<file path="src/rtl/status_reg_6502_if.sv">
// Bus between the instruction sequencer and the 6502 processor status register.
// The sequencer side (master) drives flag sources; the register side (slave) returns flags.
interface status_reg_6502_if;
    logic       alu_c;
    logic       alu_z;
    logic       alu_n;
    logic       alu_v;
    logic       upd_valid;
    logic [3:0] upd_mask;
    logic [2:0] flag_op;
    logic       bit_load;
    logic       pl_load;
    logic [7:0] din;
    logic       brk_push;
    logic       insn_end;
    logic [7:0] p_out;
    logic       flag_n;
    logic       flag_v;
    logic       flag_d;
    logic       flag_i;
    logic       flag_z;
    logic       flag_c;
    logic       irq_mask;

    modport master (
        output alu_c, alu_z, alu_n, alu_v, upd_valid, upd_mask, flag_op,
               bit_load, pl_load, din, brk_push, insn_end,
        input  p_out, flag_n, flag_v, flag_d, flag_i, flag_z, flag_c, irq_mask
    );

    modport slave (
        input  alu_c, alu_z, alu_n, alu_v, upd_valid, upd_mask, flag_op,
               bit_load, pl_load, din, brk_push, insn_end,
        output p_out, flag_n, flag_v, flag_d, flag_i, flag_z, flag_c, irq_mask
    );
endinterface

</file>
<file path="src/rtl/status_reg_6502.sv">
// 6502 processor status register: six stored flags with prioritised update sources
// and an interrupt mask that follows I only at instruction boundaries.
module status_reg_6502 (
    input  logic                    clk,
    input  logic                    rst,
    status_reg_6502_if.slave        bus
);

    localparam logic [2:0] OP_NONE = 3'd0;
    localparam logic [2:0] OP_CLC  = 3'd1;
    localparam logic [2:0] OP_SEC  = 3'd2;
    localparam logic [2:0] OP_CLI  = 3'd3;
    localparam logic [2:0] OP_SEI  = 3'd4;
    localparam logic [2:0] OP_CLD  = 3'd5;
    localparam logic [2:0] OP_SED  = 3'd6;
    localparam logic [2:0] OP_CLV  = 3'd7;

    logic n_r, v_r, d_r, i_r, z_r, c_r, irq_mask_r;
    logic n_s, v_s, d_s, i_s, z_s, c_s;
    logic unused_din_s;

    // B and bit 5 are not stored, so the pulled byte's [5:4] are dropped
    assign unused_din_s = ^bus.din[5:4];

    // Next-state: apply sources lowest priority first so higher ones overwrite per flag
    always_comb begin
        n_s = (bus.upd_valid && bus.upd_mask[3]) ? bus.alu_n : n_r;
        v_s = (bus.upd_valid && bus.upd_mask[2]) ? bus.alu_v : v_r;
        z_s = (bus.upd_valid && bus.upd_mask[1]) ? bus.alu_z : z_r;
        c_s = (bus.upd_valid && bus.upd_mask[0]) ? bus.alu_c : c_r;
        d_s = d_r;
        i_s = i_r;

        case (bus.flag_op)
            OP_NONE: ;
            OP_CLC:  c_s = 1'b0;
            OP_SEC:  c_s = 1'b1;
            OP_CLI:  i_s = 1'b0;
            OP_SEI:  i_s = 1'b1;
            OP_CLD:  d_s = 1'b0;
            OP_SED:  d_s = 1'b1;
            OP_CLV:  v_s = 1'b0;
            default: ;
        endcase

        if (bus.bit_load) begin
            n_s = bus.din[7];
            v_s = bus.din[6];
        end else begin
            n_s = n_s;
            v_s = v_s;
        end

        if (bus.pl_load) begin
            n_s = bus.din[7];
            v_s = bus.din[6];
            d_s = bus.din[3];
            i_s = bus.din[2];
            z_s = bus.din[1];
            c_s = bus.din[0];
        end else begin
            d_s = d_s;
            i_s = i_s;
        end
    end

    // Flag registers; reset overrides every source that cycle
    always_ff @(posedge clk) begin
        if (rst) begin
            n_r <= 1'b0;
            v_r <= 1'b0;
            d_r <= 1'b0;
            i_r <= 1'b1;
            z_r <= 1'b0;
            c_r <= 1'b0;
        end else begin
            n_r <= n_s;
            v_r <= v_s;
            d_r <= d_s;
            i_r <= i_s;
            z_r <= z_s;
            c_r <= c_s;
        end
    end

    // Interrupt mask samples the post-priority I only on an instruction boundary
    always_ff @(posedge clk) begin
        if (rst) begin
            irq_mask_r <= 1'b1;
        end else if (bus.insn_end) begin
            irq_mask_r <= i_s;
        end else begin
            irq_mask_r <= irq_mask_r;
        end
    end

    assign bus.flag_n   = n_r;
    assign bus.flag_v   = v_r;
    assign bus.flag_d   = d_r;
    assign bus.flag_i   = i_r;
    assign bus.flag_z   = z_r;
    assign bus.flag_c   = c_r;
    assign bus.irq_mask = irq_mask_r;
    assign bus.p_out    = {n_r, v_r, 1'b1, bus.brk_push, d_r, i_r, z_r, c_r};

endmodule

</file>
<file path="src/flat_wrapper.sv">
// flat-port wrapper written by rule: the top's interface ports become plain ports
module status_reg_6502_flat 
  (clk, rst, bus_alu_c, bus_alu_z, bus_alu_n, bus_alu_v, bus_upd_valid, bus_upd_mask, bus_flag_op, bus_bit_load, bus_pl_load, bus_din, bus_brk_push, bus_insn_end, bus_p_out, bus_flag_n, bus_flag_v, bus_flag_d, bus_flag_i, bus_flag_z, bus_flag_c, bus_irq_mask);
  status_reg_6502_if bus_i ();
  input  logic clk;
  input  logic rst;
  input wire logic [$bits(bus_i.alu_c)-1:0] bus_alu_c;
  input wire logic [$bits(bus_i.alu_z)-1:0] bus_alu_z;
  input wire logic [$bits(bus_i.alu_n)-1:0] bus_alu_n;
  input wire logic [$bits(bus_i.alu_v)-1:0] bus_alu_v;
  input wire logic [$bits(bus_i.upd_valid)-1:0] bus_upd_valid;
  input wire logic [$bits(bus_i.upd_mask)-1:0] bus_upd_mask;
  input wire logic [$bits(bus_i.flag_op)-1:0] bus_flag_op;
  input wire logic [$bits(bus_i.bit_load)-1:0] bus_bit_load;
  input wire logic [$bits(bus_i.pl_load)-1:0] bus_pl_load;
  input wire logic [$bits(bus_i.din)-1:0] bus_din;
  input wire logic [$bits(bus_i.brk_push)-1:0] bus_brk_push;
  input wire logic [$bits(bus_i.insn_end)-1:0] bus_insn_end;
  output wire logic [$bits(bus_i.p_out)-1:0] bus_p_out;
  output wire logic [$bits(bus_i.flag_n)-1:0] bus_flag_n;
  output wire logic [$bits(bus_i.flag_v)-1:0] bus_flag_v;
  output wire logic [$bits(bus_i.flag_d)-1:0] bus_flag_d;
  output wire logic [$bits(bus_i.flag_i)-1:0] bus_flag_i;
  output wire logic [$bits(bus_i.flag_z)-1:0] bus_flag_z;
  output wire logic [$bits(bus_i.flag_c)-1:0] bus_flag_c;
  output wire logic [$bits(bus_i.irq_mask)-1:0] bus_irq_mask;
  assign bus_i.alu_c = bus_alu_c;
  assign bus_i.alu_z = bus_alu_z;
  assign bus_i.alu_n = bus_alu_n;
  assign bus_i.alu_v = bus_alu_v;
  assign bus_i.upd_valid = bus_upd_valid;
  assign bus_i.upd_mask = bus_upd_mask;
  assign bus_i.flag_op = bus_flag_op;
  assign bus_i.bit_load = bus_bit_load;
  assign bus_i.pl_load = bus_pl_load;
  assign bus_i.din = bus_din;
  assign bus_i.brk_push = bus_brk_push;
  assign bus_i.insn_end = bus_insn_end;
  assign bus_p_out = bus_i.p_out;
  assign bus_flag_n = bus_i.flag_n;
  assign bus_flag_v = bus_i.flag_v;
  assign bus_flag_d = bus_i.flag_d;
  assign bus_flag_i = bus_i.flag_i;
  assign bus_flag_z = bus_i.flag_z;
  assign bus_flag_c = bus_i.flag_c;
  assign bus_irq_mask = bus_i.irq_mask;
  status_reg_6502 u_core (.clk(clk), .rst(rst), .bus(bus_i));
endmodule
</file>
<file path="config.mk">
export PLATFORM = ihp-sg13g2
export DESIGN_NAME = status_reg_6502_flat
export DESIGN_NICKNAME = d
export VERILOG_FILES = /design/src/rtl/status_reg_6502_if.sv /design/src/rtl/status_reg_6502.sv /design/src/flat_wrapper.sv
export SDC_FILE = /design/constraint.sdc
export NUM_CORES = 1
export LEC_CHECK = 0
export CORE_AREA = 18 18 81 84
export DETAILED_ROUTE_END_ITERATION = 16
export DIE_AREA = 0 0 99 102
export DONT_BUFFER_PORTS = 1
export MAX_ROUTING_LAYER = Metal4
export PLACE_DENSITY = 0.48
export SLEW_MARGIN = 15
export SYNTH_ARGS = -nofsm -noshare
export SYNTH_HDL_FRONTEND = slang
export SYNTH_SLANG_ARGS = --single-unit
export TNS_END_PERCENT = 10
</file>
<file path="constraint.sdc">
create_clock -name clk -period 0.8 [get_ports clk]
set_input_delay 0.08 -clock clk [delete_from_list [all_inputs] [get_ports clk]]
set_output_delay 0.08 -clock clk [all_outputs]
set_load 0.01 [all_outputs]
</file>
<file path="ihp-sg13g2_excerpts/config.mk">
# Some lines of ihp-sg13g2/config.mk
# A value set with ?= is a default, which the design's own settings replace.
export DONT_USE_CELLS += \
sg13g2_lgcp_1 \
sg13g2_sighold \
sg13g2_slgcp_1 \
sg13g2_dfrbp_2
export MIN_ROUTING_LAYER    ?= Metal2
export MAX_ROUTING_LAYER    ?= Metal5
</file>
<file path="ihp-sg13g2_excerpts/tech.lef">
# Some lines of ihp-sg13g2/lef/sg13g2_tech.lef
LAYER Metal2
  TYPE ROUTING ;
  DIRECTION VERTICAL ;
  PITCH 0.48 ;
  WIDTH 0.20 ;
END Metal2
LAYER Metal3
  TYPE ROUTING ;
  DIRECTION HORIZONTAL ;
  PITCH 0.42 ;
  WIDTH 0.20 ;
END Metal3
LAYER Metal4
  TYPE ROUTING ;
  DIRECTION VERTICAL ;
  PITCH 0.48 ;
  WIDTH 0.20 ;
END Metal4
LAYER Metal5
  TYPE ROUTING ;
  DIRECTION HORIZONTAL ;
  PITCH 0.42 ;
  WIDTH 0.20 ;
END Metal5
# Some lines of ihp-sg13g2/lef/sg13g2_stdcell.lef
SITE CoreSite
  CLASS CORE ;
  SIZE 0.48 BY 3.78 ;
END CoreSite
</file>
<file path="ihp-sg13g2_excerpts/setRC.tcl">
# Some lines of ihp-sg13g2/setRC.tcl
# kohm/um and pF/um, for estimates until the routed wires are extracted.
set_layer_rc -layer Metal2 -resistance 2.53519E-03 -capacitance 1.69121E-04
set_layer_rc -layer Metal3 -resistance 1.54329E-03 -capacitance 1.82832E-04
set_layer_rc -layer Metal4 -resistance 6.31424E-04 -capacitance 1.66454E-04
set_layer_rc -layer Metal5 -resistance 6.84051E-04 -capacitance 8.57431E-05
set_wire_rc -signal -resistance 2.07259E-03 -capacitance 1.73072E-04
set_wire_rc -clock -resistance 2.48603E-03 -capacitance 1.44812E-04
</file>
<file path="ihp-sg13g2_excerpts/cells.lib">
/* Excerpt of the cell library that the flow read, with its values unchanged. Cells: for some kinds
   of gate, the type with the most total area after synthesis of run 1. It also covers part of the
   worst setup path after synthesis of run 1. Some of that path's arcs have their delay table, in
   full. Where several tables fit an arc's edges, the slowest sets its delay; tables that set no
   delay on this path are left out. Further tables are examples, with their first few index points
   only. Everything else is left out. */
/* ihp-sg13g2/lib/sg13g2_stdcell_typ_1p20V_25C.lib */
library (sg13g2_stdcell_typ_1p20V_25C) {
  delay_model : table_lookup;
  capacitive_load_unit (1,pf);
  leakage_power_unit : "1pW";
  time_unit : "1ns";
  voltage_unit : "1V";
  nom_temperature : 25;
  nom_voltage : 1.2;
  operating_conditions (sg13g2_stdcell_typ_1p20V_25C) {
    process : 1;
    temperature : 25;
    voltage : 1.2;
  }
  lu_table_template (TIMING_DELAY_7x7ds1) {
    variable_1 : input_net_transition;
    variable_2 : total_output_net_capacitance;
  }
  power_lut_template (passive_POWER_7x1ds1) {
    variable_1 : input_transition_time;
  }
  cell (sg13g2_a21o_1) {
    area : 12.7008;
    pin (X) {
      direction : "output";
      function : "((A1*A2)+B1)";
      timing () {
        related_pin : "A1";
        timing_sense : positive_unate;
        timing_type : combinational;
        when : "!B1";
        cell_fall (TIMING_DELAY_7x7ds1) {
          index_1 ("0.0186, 0.0966, 0.174, 0.3294, 0.6408, 1.263, 2.5074");
          index_2 ("0.001, 0.0234, 0.039, 0.0648, 0.108, 0.18, 0.3");
          values ( \
            "0.0920313, 0.15567, 0.191379, 0.249237, 0.345431, 0.50541, 0.771917", \
            "0.121914, 0.18623, 0.222115, 0.27992, 0.376049, 0.536137, 0.802504", \
            "0.142003, 0.208081, 0.244239, 0.302252, 0.39852, 0.558587, 0.824769", \
            "0.171254, 0.24099, 0.277612, 0.336056, 0.432499, 0.592608, 0.85904", \
            "0.209216, 0.28636, 0.324124, 0.382978, 0.479533, 0.63979, 0.906487", \
            "0.254496, 0.345753, 0.386177, 0.447115, 0.543385, 0.703412, 0.970003", \
            "0.310362, 0.422948, 0.468375, 0.53322, 0.633791, 0.795325, 1.06228" \
          );
        }
      }
    }
    pin (A1) {
      direction : "input";
      capacitance : 0.00271758;
    }
    pin (A2) {
      direction : "input";
      capacitance : 0.00280734;
    }
    pin (B1) {
      direction : "input";
      capacitance : 0.00263163;
    }
  }
  cell (sg13g2_a21oi_1) {
    area : 9.072;
    cell_leakage_power : 114.477;
    pin (Y) {
      direction : "output";
      function : "!((A1*A2)+B1)";
    }
    pin (A1) {
      direction : "input";
      capacitance : 0.00301392;
    }
    pin (A2) {
      direction : "input";
      capacitance : 0.00304949;
    }
    pin (B1) {
      direction : "input";
      capacitance : 0.00287829;
    }
  }
  cell (sg13g2_buf_1) {
    area : 7.2576;
    cell_leakage_power : 110.317;
    pin (X) {
      direction : "output";
      function : "A";
    }
    pin (A) {
      direction : "input";
      capacitance : 0.00226339;
    }
  }
  cell (sg13g2_dfrbpq_1) {
    area : 48.9888;
    cell_leakage_power : 510.516;
    pin (Q) {
      direction : "output";
      function : "IQ";
      timing () {
        related_pin : "CLK";
        timing_sense : non_unate;
        timing_type : rising_edge;
        cell_fall (TIMING_DELAY_7x7ds1) {
          index_1 ("0.0186, 0.0966, 0.174, 0.3294, 0.6408, 1.263, 2.5074");
          index_2 ("0.001, 0.0234, 0.039, 0.0648, 0.108, 0.18, 0.3");
          values ( \
            "0.154285, 0.209118, 0.243731, 0.300859, 0.396453, 0.555453, 0.820278", \
            "0.191894, 0.246853, 0.281603, 0.338701, 0.434144, 0.593605, 0.857955", \
            "0.217177, 0.272107, 0.306819, 0.363899, 0.459339, 0.618299, 0.883161", \
            "0.253708, 0.308658, 0.343414, 0.400468, 0.495945, 0.654813, 0.919667", \
            "0.304544, 0.359502, 0.394272, 0.451322, 0.546755, 0.705678, 0.97054", \
            "0.373717, 0.428682, 0.463415, 0.520528, 0.615938, 0.774976, 1.03977", \
            "0.460282, 0.51517, 0.549932, 0.607023, 0.702482, 0.861511, 1.12629" \
          );
        }
      }
    }
    pin (CLK) {
      direction : "input";
      capacitance : 0.00276968;
      internal_power () {
        rise_power (passive_POWER_7x1ds1) {
          index_1 ("0.0186, 0.0966");
          values ( \
            "0.0110468, 0.0106605" \
          );
        }
      }
    }
    pin (D) {
      direction : "input";
      capacitance : 0.00141962;
    }
    pin (RESET_B) {
      direction : "input";
      capacitance : 0.00508666;
    }
    ff (IQ,IQN) {
      clear : "RESET_B'";
      clocked_on : "CLK";
      next_state : "D";
    }
  }
  cell (sg13g2_nand2_1) {
    area : 7.2576;
    cell_leakage_power : 81.2456;
    pin (Y) {
      direction : "output";
      function : "!(A*B)";
    }
    pin (A) {
      direction : "input";
      capacitance : 0.00288593;
    }
    pin (B) {
      direction : "input";
      capacitance : 0.00297812;
    }
  }
  cell (sg13g2_o21ai_1) {
    area : 9.072;
    cell_leakage_power : 126.64;
    pin (Y) {
      direction : "output";
      function : "!((A1+A2)*B1)";
      timing () {
        related_pin : "A1";
        timing_sense : negative_unate;
        timing_type : combinational;
        cell_rise (TIMING_DELAY_7x7ds1) {
          index_1 ("0.0186, 0.0966, 0.174, 0.3294, 0.6408, 1.263, 2.5074");
          index_2 ("0.001, 0.0234, 0.039, 0.0648, 0.108, 0.18, 0.3");
          values ( \
            "0.0668415, 0.223627, 0.330984, 0.508018, 0.804765, 1.29807, 2.12143", \
            "0.0953483, 0.256032, 0.363672, 0.540956, 0.837477, 1.33134, 2.15476", \
            "0.113884, 0.283765, 0.391799, 0.569293, 0.86581, 1.36012, 2.18272", \
            "0.14018, 0.334521, 0.447091, 0.626565, 0.923634, 1.41808, 2.24234", \
            "0.177062, 0.419033, 0.545726, 0.737104, 1.04045, 1.5361, 2.35958", \
            "0.230108, 0.545586, 0.69841, 0.92049, 1.25197, 1.76604, 2.59242", \
            "0.311662, 0.729801, 0.929623, 1.20332, 1.59581, 2.17108, 3.04503" \
          );
        }
      }
    }
    pin (A1) {
      direction : "input";
      capacitance : 0.00337155;
    }
    pin (A2) {
      direction : "input";
      capacitance : 0.0033406;
    }
    pin (B1) {
      direction : "input";
      capacitance : 0.00320963;
    }
  }
}
</file>
Word level (Yosys, flattened, before mapping) --
Cells that the tools add are included.
Operators by class: eq/ne operators 7, mux-type cells 16, reductions and logical operators 9
Operator list (count):
- $mux 1 | 13
- $eq 3x3->1 const B | 4
- $reduce_bool 4->1 | 2
- $eq 3x2->1 const B | 2
- $pmux 1 s2 | 3
- $reduce_bool 3->1 | 2
- $logic_and 1x1->1 | 4
- $eq 3x1->1 const B | 1
- $reduce_bool 2->1 | 1
Storage, ports and cells: bits in registers 7, input port bits 26, output and inout port bits 15, word-level logic and storage cells 39

Longest topological paths before layout --
Gate-level depths: netlist of run 1.
depth in word-level cells 5, depth in mapped cells 5, depth with buffers taken out 4

Worst setup path before layout of run 1 --
OpenSTA, ideal clock, no wires.
path type register to register, start register u_core.i_r, in the netlist u_core.bus.flag_i, end register u_core.irq_mask_r, in the netlist u_core.bus.irq_mask, setup time 0.119 ns, data arrival time 0.490 ns, required time 0.681 ns, setup slack 0.191 ns, cell stages (with the launch flop) 4, path buffers 0, clock period less this slack 0.609 ns, cell sequence dfrbpq_1 > o21ai_1 > o21ai_1 > a21o_1
On the way: word-level cells in the longest chain between the ends 2
RTL lines:
- from (decl) | line status_reg_6502.sv:18 | logic n_r, v_r, d_r, i_r, z_r, c_r, irq_mask_r;
- from (signal assigned) | line status_reg_6502.sv:80 | i_r <= i_s;
- $pmux 1 s2 | line status_reg_6502.sv:34 | case (bus.flag_op)
- $mux 1 | line status_reg_6502.sv:54 | if (bus.pl_load) begin
- to (signal assigned) | line status_reg_6502.sv:91 | irq_mask_r <= i_s;
- to (signal assigned) | line status_reg_6502.sv:93 | irq_mask_r <= irq_mask_r;
- to (decl) | line status_reg_6502.sv:18
No other way between the ends. A chain may end at the register's enable or synchronous reset.

Worst setup path after layout of run 1 --
Same ends and word-level chain as after synthesis.

Use of the excerpt's cells after synthesis of run 1 --
Instances and area:
- dfrbpq_1 | count 7, total area 342.9 um^2
- a21oi_1 | count 10, total area 90.7 um^2
- o21ai_1 | count 9, total area 81.6 um^2
- buf_1 | count 8, total area 58.1 um^2
- nand2_1 | count 8, total area 58.1 um^2
- a21o_1 | count 1, total area 12.7 um^2
- other types (14) | count 21, total area 237.7 um^2
- total | count 64, total area 881.8 um^2

Cell delays on the worst setup path before layout of run 1 --
OpenSTA, ideal clock, no wires.
Start of the path: path type register to register, clock arrival at the launching flip-flop 0.0000 ns
Arc by arc:
- dfrbpq_1 | timing arc CLK to Q, transitions rise to fall, slew at the input 0.0000 ns, load 0.0186 pF, arc delay 0.1883 ns
- o21ai_1 | timing arc A1 to Y, transitions fall to rise, slew at the input 0.0648 ns, load 0.0071 pF, arc delay 0.1267 ns
- o21ai_1 | timing arc A2 to Y, transitions rise to fall, slew at the input 0.1082 ns, load 0.0027 pF, arc delay 0.0728 ns
- a21o_1 | timing arc A1 to X, transitions fall to fall, slew at the input 0.0431 ns, load 0.0014 pF, arc delay 0.1026 ns
At the end point: data arrival time 0.4905 ns, required time 0.6812 ns, setup slack 0.1907 ns

==> results of run 1 <==
[final cells by class]
class | instances | area (µm²)
fillers | 291 | 3088
tie cells | 8 | 58.06
repair buffers | 4 | 38.10
clock inverters | 1 | 5.443
flip-flops and latches | 7 | 342.9
multi-input cells | 43 | 415.5
inverters | 4 | 34.47
clock buffers | 3 | 27.22
[what timing repair did]
item                                   in CTS  in global routing
hold buffers                                1                  0
setup buffers                               0                  0
endpoints found under the hold margin       3                  0
[worst max path at each step]
stage	from	end	slack, ns	cells after the start
floorplan	u_core.bus.flag_i	u_core.bus.irq_mask	0.19	3
global placement	u_core.bus.flag_i	u_core.bus.irq_mask	0.19	3
detailed placement	u_core.bus.flag_i	u_core.bus.irq_mask	0.18	3
CTS	u_core.bus.flag_i	u_core.bus.irq_mask	0.17	3
global route	u_core.bus.flag_i	u_core.bus.irq_mask	0.12	3
finish	u_core.bus.flag_i	u_core.bus.irq_mask	0.17	3
[kinds of logic (layout without fill, tap and decap cells)]
logic type | Yosys count | after routing | share of synthesized area, %
AO/OA/AOI/OAI | 21 | 21 | 22.63
AND/OR/NAND/NOR | 18 | 18 | 16.67
buffers and inverters | 13 | 12 | 13.17
flip-flops | 7 | 7 | 38.89
multiplexers | 3 | 3 | 6.173
other | 1 | 8 | 0.8230
XOR/XNOR | 1 | 1 | 1.646
[synthesized netlist by cell type (all sizes together)]
library cell,instances
a21o,1
a21oi,10
a221oi,1
and2,1
buf,9
dfrbpq,7
inv,4
mux2,3
nand2,8
nand2b,1
nand3,2
nor2,3
nor2b,2
o21ai,9
or2,1
tiehi,1
xnor2,1
[flip-flops by register name (all words and copies together) (netlist names)]
register / cells
u_core.bus.flag_n: 1
u_core.bus.flag_d: 1
u_core.bus.flag_c: 1
u_core.bus.flag_z: 1
u_core.bus.flag_i: 1
u_core.bus.irq_mask: 1
u_core.bus.flag_v: 1
[report_power, final]
group / total (mW) / switching (mW) / internal [mW]
sequential: 0.506 / 0.0160 / 0.490
clock: 0.161 / 0.0825 / 0.0778
combinational: 0.0765 / 0.0394 / 0.0371
[per-layer routing]
metal / part of all wire (%) / wire length [µm] / vias to the layer above / global-route usage, %
Metal1: - / - / 216 / -
Metal2: 55 / 1118 / 173 / 7.616
Metal3: 43 / 869 / 6 / 4.311
Metal4: 2.3 / 47 / 0 / 0
Metal5: 0 / 0 / - / -
[critical path, cell delays in order (launching register included)]
cell             delay [ns]
sg13g2_dfrbpq_1        0.20
sg13g2_o21ai_1         0.14
sg13g2_o21ai_1         0.08
sg13g2_a21o_1          0.11
==> tab_implementation.tex, run 1 <==
\begin{tabular}{lr}
\hline
Metric & Value \\
\hline
\multicolumn{2}{l}{\textbf{Clocking}} \\
Number of buffers added by the clock tree synthesis step & 3 \\
Count of clock tree sinks & 7 \\
Clock Path Buffers & 2 \\
Cell at the root of the clock tree & sg13g2\_buf\_2 \\
Number of gates resized after CTS & 0 \\
CTS HTree Levels & 1 \\
Reg clk slew, reported paths & 0.05 ns \\
Clock tree from TritonCTS & done \\
Insertion delay to the later sink of the worst-skew pair & 0.15 ns \\
\multicolumn{2}{l}{\textbf{Worst setup path}} \\
Data arrival time of the critical path & 0.67 ns \\
Depth of the most critical reg-to-reg path & 3 \\
Worst flop-to-flop path startpoint & u\_core.bus.flag\_i \\
Type of element capturing the critical path & flip-flop \\
WP data required & 0.84 ns \\
Reg-to-Reg End & u\_core.bus.irq\_mask \\
R2r setup slk & 0.17 ns \\
Worst Setup Path Type & flip-flop to flip-flop \\
Critical path peak fanout & 3 \\
Startpoint kind of the worst setup timing path & flip-flop \\
\multicolumn{2}{l}{\textbf{Final layout}} \\
Final net count & 97 \\
Post-route cell area & 921.7 µm² \\
Cell Count, Final, Fillers Out & 70 \\
Antenna Diode Count & 0 \\
Area delta synth->final & 4.527\% \\
Layout Utilization & 22.99\% \\
Most common library cell in the layout ignoring fill and taps & sg13g2\_a21oi\_1 \\
Share of final-layout standard cells stronger than drive strength 1 & 7.143\% \\
Leading cell types in the layout, fill and taps excluded & 10 x sg13g2\_a21oi\_1, 9 x sg13g2\_o21ai\_1, 8 x sg13g2\_nand2\_1, 8 x sg13g2\_tiehi, 7 x sg13g2\_dfrbpq\_1 \\
\multicolumn{2}{l}{\textbf{STA}} \\
Final hold violation count & 0 \\
Clock period minus final worst setup slack & 0.6331 ns \\
Worst hold-check slack & 0.02279 ns \\
Slew at the pin closest to its max-slew limit & 0.1311 ns \\
Setup TNS & 0 ns \\
Max-fanout violation count & 0 \\
Share of the clock period used by the worst path after layout & 79.13\% \\
Clock tree skew after final layout & 0.001426 ns \\
Relative max-transition margin & 94.77\% \\
Total of endpoints with negative setup slack in the final report & 0 \\
RSZ-0062 raised after global routing & no \\
Achievable frequency & 1580 MHz \\
Max-slew violation count & 0 \\
Min setup slack post-route & 0.1669 ns \\
\multicolumn{2}{l}{\textbf{Floorplanning}} \\
Die boundary width & 99 µm \\
Number of primary I/O pins & 41 \\
Die Outline Area & 10100 µm² \\
Standard cell core area & 4010 µm² \\
Initial standard-cell utilization of the core & 21.99\% \\
Vert. Die Dim & 102 µm \\
Number of tap cells added at floorplan & 0 \\
FP Rows & 17 \\
\multicolumn{2}{l}{\textbf{Drt}} \\
1st-pass router iterations & 4 \\
Number of vias per cell & 5.643 \\
Drt first-iter violations & 21 \\
Number of nets with antenna violations after detailed routing & 0 \\
DRC violation count after routing & 0 \\
Via total after detailed routing & 395 \\
Wire per inst & 29.07 µm \\
Final routed wirelength across all metal layers & 2035 µm \\
\multicolumn{2}{l}{\textbf{Placed design}} \\
HPWL after detailed placement & 1724 µm \\
Final Wtd Congestion & 0.5861 \\
Minimum setup slack after placement & 0.1761 ns \\
Number of instances in the placed design & 65 \\
Instance area at placement & 872.7 µm² \\
Port bufs & 0 \\
\multicolumn{2}{l}{\textbf{Global routing}} \\
Antenna violations before repair & 0 \\
Sum of overflow across all layers after global routing & 0 \\
Global routing usage summed across all routing layers & 4.003\% \\
First-pass GRT wire length & 2980 µm \\
Number of global-route vias before repair & 407 \\
Pin count of the biggest net entering global routing & 11 \\
\multicolumn{2}{l}{\textbf{Synthesis}} \\
FF+latch count, synth & 7 \\
Avg Synthesized Cell Area & 13.78 µm² \\
Number of distinct library cells after synthesis & 20 \\
Sequential share of the synthesized area & 38.89\% \\
Post-synthesis instance area & 881.8 µm² \\
Synth warnings & 1 \\
Fraction of synthesized cell area taken by the top area cell type & 38.89\% \\
Synth area leader & sg13g2\_dfrbpq\_1 \\
Number of standard cells after synthesis & 64 \\
Biggest area contributors in the synthesized netlist & sg13g2\_dfrbpq\_1 39\%, sg13g2\_a21oi\_1 10\%, sg13g2\_o21ai\_1 9.3\%, sg13g2\_buf\_1 6.6\%, sg13g2\_nand2\_1 6.6\% \\
\multicolumn{2}{l}{\textbf{Min path}} \\
Endpoint of the worst hold path & u\_core.bus.irq\_mask \\
Type of the worst min-delay path & input port to flip-flop \\
Startpoint of the most critical hold path & rst \\
Number of instances on the worst hold path & 1 \\
\multicolumn{2}{l}{\textbf{Power}} \\
Final Total Pwr & 0.7435 mW \\
Leak Pwr & 194.0 nW \\
Total power divided by cell area & 806.6 nW/µm² \\
Peak supply drop & 0.003765 V \\
\multicolumn{2}{l}{\textbf{Run status}} \\
Outcome & complete, no violations \\
\multicolumn{2}{l}{\textbf{Run}} \\
Max-Cap Viols & 0 \\
\hline
\end{tabular}
Power figures use the tool's default switching activity.
==> inputs of run 2 (changes only) <==
Settings changed: ABC_AREA set to 1, PLACE_DENSITY 0.48 to 0.46.
==> run 2 against run 1 <==
Fmax increased by 6.1%. Core utilization down 0.36 points. Sequential share of layout area grew 0.60 points. Critical endpoint unchanged. Synthesized area shrank 0.82%. Largest cell class unchanged. Via count fell by 0.25%. First-iteration DRC count did not move. Clock skew is 0.0014 ns lower.
==> tab_implementation.tex, run 2 <==
\begin{tabular}{lr}
\hline
Metric & Value \\
\hline
\multicolumn{2}{l}{\textbf{Run status}} \\
Outcome & complete, no violations (unchanged) \\
\multicolumn{2}{l}{\textbf{Global routing}} \\
Pin count of the biggest net entering global routing & 11 (unchanged) \\
Antenna violations before repair & 0 (unchanged) \\
Sum of overflow across all layers after global routing & 0 (unchanged) \\
Global routing usage summed across all routing layers & 4.161\% (was 4.003\%) \\
First-pass GRT wire length & 3067 µm (was 2980 µm) \\
Number of global-route vias before repair & 466 (was 407) \\
\multicolumn{2}{l}{\textbf{Clocking}} \\
Cell at the root of the clock tree & sg13g2\_buf\_2 (unchanged) \\
Insertion delay to the later sink of the worst-skew pair & 0.15 ns (about the same) \\
Clock Path Buffers & 2 (unchanged) \\
Count of clock tree sinks & 7 (unchanged) \\
Reg clk slew, reported paths & 0.05 ns (about the same) \\
CTS HTree Levels & 1 (unchanged) \\
Number of buffers added by the clock tree synthesis step & 3 (unchanged) \\
Clock tree from TritonCTS & done (unchanged) \\
Setup Fix Bufs, Post-CTS & 0 (unchanged) \\
\multicolumn{2}{l}{\textbf{Synthesis}} \\
Number of distinct library cells after synthesis & 17 (was 20) \\
Number of standard cells after synthesis & 68 (was 64) \\
Synth warnings & 1 (unchanged) \\
Post-synthesis instance area & 874.5 µm² (was 881.8 µm²) \\
Most numerous cell types in the synthesized netlist & 10 x sg13g2\_a21oi\_1, 8 x sg13g2\_buf\_1, 8 x sg13g2\_nand2\_1 (was 10 x sg13g2\_a21oi\_1, 9 x sg13g2\_o21ai\_1, 8 x sg13g2\_buf\_1, 8 x sg13g2\_nand2\_1, 7 x sg13g2\_dfrbpq\_1) \\
Top\_reg\_cell synth & sg13g2\_dfrbpq\_1 (unchanged) \\
Biggest area contributors in the synthesized netlist & sg13g2\_dfrbpq\_1 39\%, sg13g2\_a21oi\_1 10\%, sg13g2\_buf\_1 6.6\%, sg13g2\_nand2\_1 6.6\%, sg13g2\_o21ai\_1 6.2\% (was sg13g2\_dfrbpq\_1 39\%, sg13g2\_a21oi\_1 10\%, sg13g2\_o21ai\_1 9.3\%, sg13g2\_buf\_1 6.6\%, sg13g2\_nand2\_1 6.6\%) \\
Most frequent cell after synthesis & sg13g2\_a21oi\_1 (unchanged) \\
Synth area leader & sg13g2\_dfrbpq\_1 (unchanged) \\
FF+latch count, synth & 7 (unchanged) \\
Avg Synthesized Cell Area & 12.86 µm² (was 13.78 µm²) \\
Fraction of synthesized cell area taken by the top area cell type & 39.21\% (was 38.89\%) \\
Sequential share of the synthesized area & 39.21\% (was 38.89\%) \\
\multicolumn{2}{l}{\textbf{Worst setup path}} \\
WP data required & 0.84 ns (about the same) \\
Cell-by-cell trace of the critical path & nand2b\_1 -> nand2\_1 -> nand2\_1 -> nand3\_1 -> nand3\_1 (was o21ai\_1 -> o21ai\_1 -> a21o\_1) \\
Slowest cell delay on critical path & 0.20 ns (about the same) \\
R2r setup slk & 0.20 ns (was 0.17 ns) \\
Data arrival time of the critical path & 0.63 ns (was 0.67 ns) \\
Startpoint kind of the worst setup timing path & flip-flop (unchanged) \\
Reg-to-Reg End & u\_core.bus.irq\_mask (unchanged) \\
Worst flop-to-flop path startpoint & u\_core.bus.flag\_i (unchanged) \\
Depth of the most critical reg-to-reg path & 5 (was 3) \\
Worst Setup Path Type & flip-flop to flip-flop (unchanged) \\
Type of element capturing the critical path & flip-flop (unchanged) \\
Cell with the largest stage delay on the worst path & sg13g2\_dfrbpq\_1 (unchanged) \\
Critical path peak fanout & 3 (unchanged) \\
\multicolumn{2}{l}{\textbf{Final layout}} \\
Leading cell types in the layout, fill and taps excluded & 10 x sg13g2\_a21oi\_1, 8 x sg13g2\_nand2\_1, 8 x sg13g2\_tiehi (was 10 x sg13g2\_a21oi\_1, 9 x sg13g2\_o21ai\_1, 8 x sg13g2\_nand2\_1, 8 x sg13g2\_tiehi, 7 x sg13g2\_dfrbpq\_1) \\
Area delta synth->final & 3.734\% (was 4.527\%) \\
Antenna Diode Count & 0 (unchanged) \\
Layout Utilization & 22.62\% (was 22.99\%) \\
Final net count & 100 (was 97) \\
Most common library cell in the layout ignoring fill and taps & sg13g2\_a21oi\_1 (unchanged) \\
Share of final-layout standard cells stronger than drive strength 1 & 12.33\% (was 7.143\%) \\
\multicolumn{2}{l}{\textbf{Floorplanning}} \\
Die Outline Area & 10100 µm² (unchanged) \\
Initial standard-cell utilization of the core & 21.81\% (was 21.99\%) \\
FP Rows & 17 (unchanged) \\
Standard cell core area & 4010 µm² (unchanged) \\
Vert. Die Dim & 102 µm (unchanged) \\
Number of tap cells added at floorplan & 0 (unchanged) \\
Die boundary width & 99 µm (unchanged) \\
Number of primary I/O pins & 41 (unchanged) \\
\multicolumn{2}{l}{\textbf{STA}} \\
Setup TNS & 0 ns (unchanged) \\
Clock period minus final worst setup slack & 0.5969 ns (was 0.6331 ns) \\
Max-fanout violation count & 0 (unchanged) \\
Clock tree skew after final layout & 0.00003107 ns (was 0.001426 ns) \\
Share of the clock period used by the worst path after layout & 74.61\% (was 79.13\%) \\
Slew at the pin closest to its max-slew limit & 0.1520 ns (was 0.1311 ns) \\
Max-slew violation count & 0 (unchanged) \\
Total of endpoints with negative setup slack in the final report & 0 (unchanged) \\
Final hold violation count & 0 (unchanged) \\
Worst hold-check slack & 0.01943 ns (was 0.02279 ns) \\
RSZ-0062 raised after global routing & no (unchanged) \\
Achievable frequency & 1675 MHz (was 1580 MHz) \\
Relative max-transition margin & 93.94\% (was 94.77\%) \\
\multicolumn{2}{l}{\textbf{Drt}} \\
1st-pass router iterations & 4 (unchanged) \\
Drt first-iter violations & 21 (unchanged) \\
Via total after detailed routing & 394 (was 395) \\
Number of nets with antenna violations after detailed routing & 0 (unchanged) \\
Wire per inst & 26.59 µm (was 29.07 µm) \\
Final routed wirelength across all metal layers & 1941 µm (was 2035 µm) \\
DRC violation count after routing & 0 (unchanged) \\
Number of vias per cell & 5.397 (was 5.643) \\
\multicolumn{2}{l}{\textbf{Power}} \\
Total power divided by cell area & 826.8 nW/µm² (was 806.6 nW/µm²) \\
Peak supply drop & 0.002274 V (was 0.003765 V) \\
Leak Pwr & 193.0 nW (was 194.0 nW) \\
\multicolumn{2}{l}{\textbf{Min path}} \\
Endpoint of the worst hold path & u\_core.bus.flag\_i (was u\_core.bus.irq\_mask) \\
Startpoint of the most critical hold path & rst (unchanged) \\
Type of the worst min-delay path & input port to flip-flop (unchanged) \\
Number of instances on the worst hold path & 1 (unchanged) \\
\multicolumn{2}{l}{\textbf{Placed design}} \\
HPWL after detailed placement & 1687 µm (was 1724 µm) \\
Final Wtd Congestion & 0.6166 (was 0.5861) \\
Port bufs & 0 (unchanged) \\
\multicolumn{2}{l}{\textbf{Run}} \\
Max-Cap Viols & 0 (unchanged) \\
\hline
\end{tabular}
## run 2: cell type report
cell class	count	area, µm²
clock inverter	1	5.443
fill	302	3103
timing repair buffer	3	30.84
tie	8	58.06
clock buffer	3	27.22
multi-input combinational	45	401.0
sequential	7	342.9
inverter	6	41.73
## run 2: what timing repair did
| item | 4_1_cts | 5_1_grt |
|---|---|---|
| hold buffers | 1 | 0 |
| hold endpoints to repair | 1 | 0 |
| resized for setup | 0 | 0 |
## run 2: through the flow
step / area, µm² / total power [mW] / cells / setup WS, ns
after floorplan: 925.3 / 0.5906 / 75 / 0.2188
after global placement: 858.2 / 0.5898 / 68 / 0.1964
after detailed placement: 858.2 / 0.5915 / 68 / 0.1852
after CTS: 907.2 / 0.7634 / 73 / 0.1939
after global routing: 907.2 / 0.7946 / 73 / 0.1279
final: 907.2 / 0.7500 / 73 / 0.2031
## run 2: worst max-delay path by stage
| stage | slack (ns) | startpoint | to | depth (start not counted) |
|---|---|---|---|---|
| 5_1_grt | 0.13 | u_core.bus.flag_i | u_core.bus.irq_mask | 5 |
| 3_5_place_dp | 0.19 | bus_flag_op[1] | u_core.bus.flag_c | 5 |
| 6_report | 0.20 | u_core.bus.flag_i | u_core.bus.irq_mask | 5 |
| 3_3_place_gp | 0.20 | bus_flag_op[1] | u_core.bus.flag_c | 5 |
| 4_1_cts | 0.19 | u_core.bus.flag_i | u_core.bus.irq_mask | 5 |
| 2_1_floorplan | 0.22 | u_core.bus.flag_i | u_core.bus.flag_i | 4 |
## run 2: cell families after synthesis
| family | synth area share (%) |
|---|---|
| compound gates | 21.16 |
| buf+inv | 14.11 |
| flops | 39.21 |
| other cells | 0.8299 |
| simple gates | 24.69 |
## run 2: critical path, delay by kind of cell (launching register included)
family / cells / cell delay, ns
AND/OR/NAND/NOR: 5 / 0.28
flip-flops: 1 / 0.20
## run 2: power breakdown
part | switching, mW | internal [mW] | total [mW]
logic | 0.0440 | 0.0331 | 0.0771
clock network | 0.0856 | 0.0779 | 0.164
registers | 0.0187 | 0.491 | 0.509
total | 0.148 | 0.602 | 0.750
## run 2: per-layer routing
| metal | GRT usage, % | part of all wire [%] | routed length, µm | vias up |
|---|---|---|---|---|
| Metal1 | - | - | - | 220 |
| Metal2 | 7.569 | 54 | 1044 | 172 |
| Metal3 | 4.719 | 46 | 885 | 2 |
| Metal4 | 0.04701 | 0.62 | 12 | 0 |
| Metal5 | - | 0 | 0 | - |
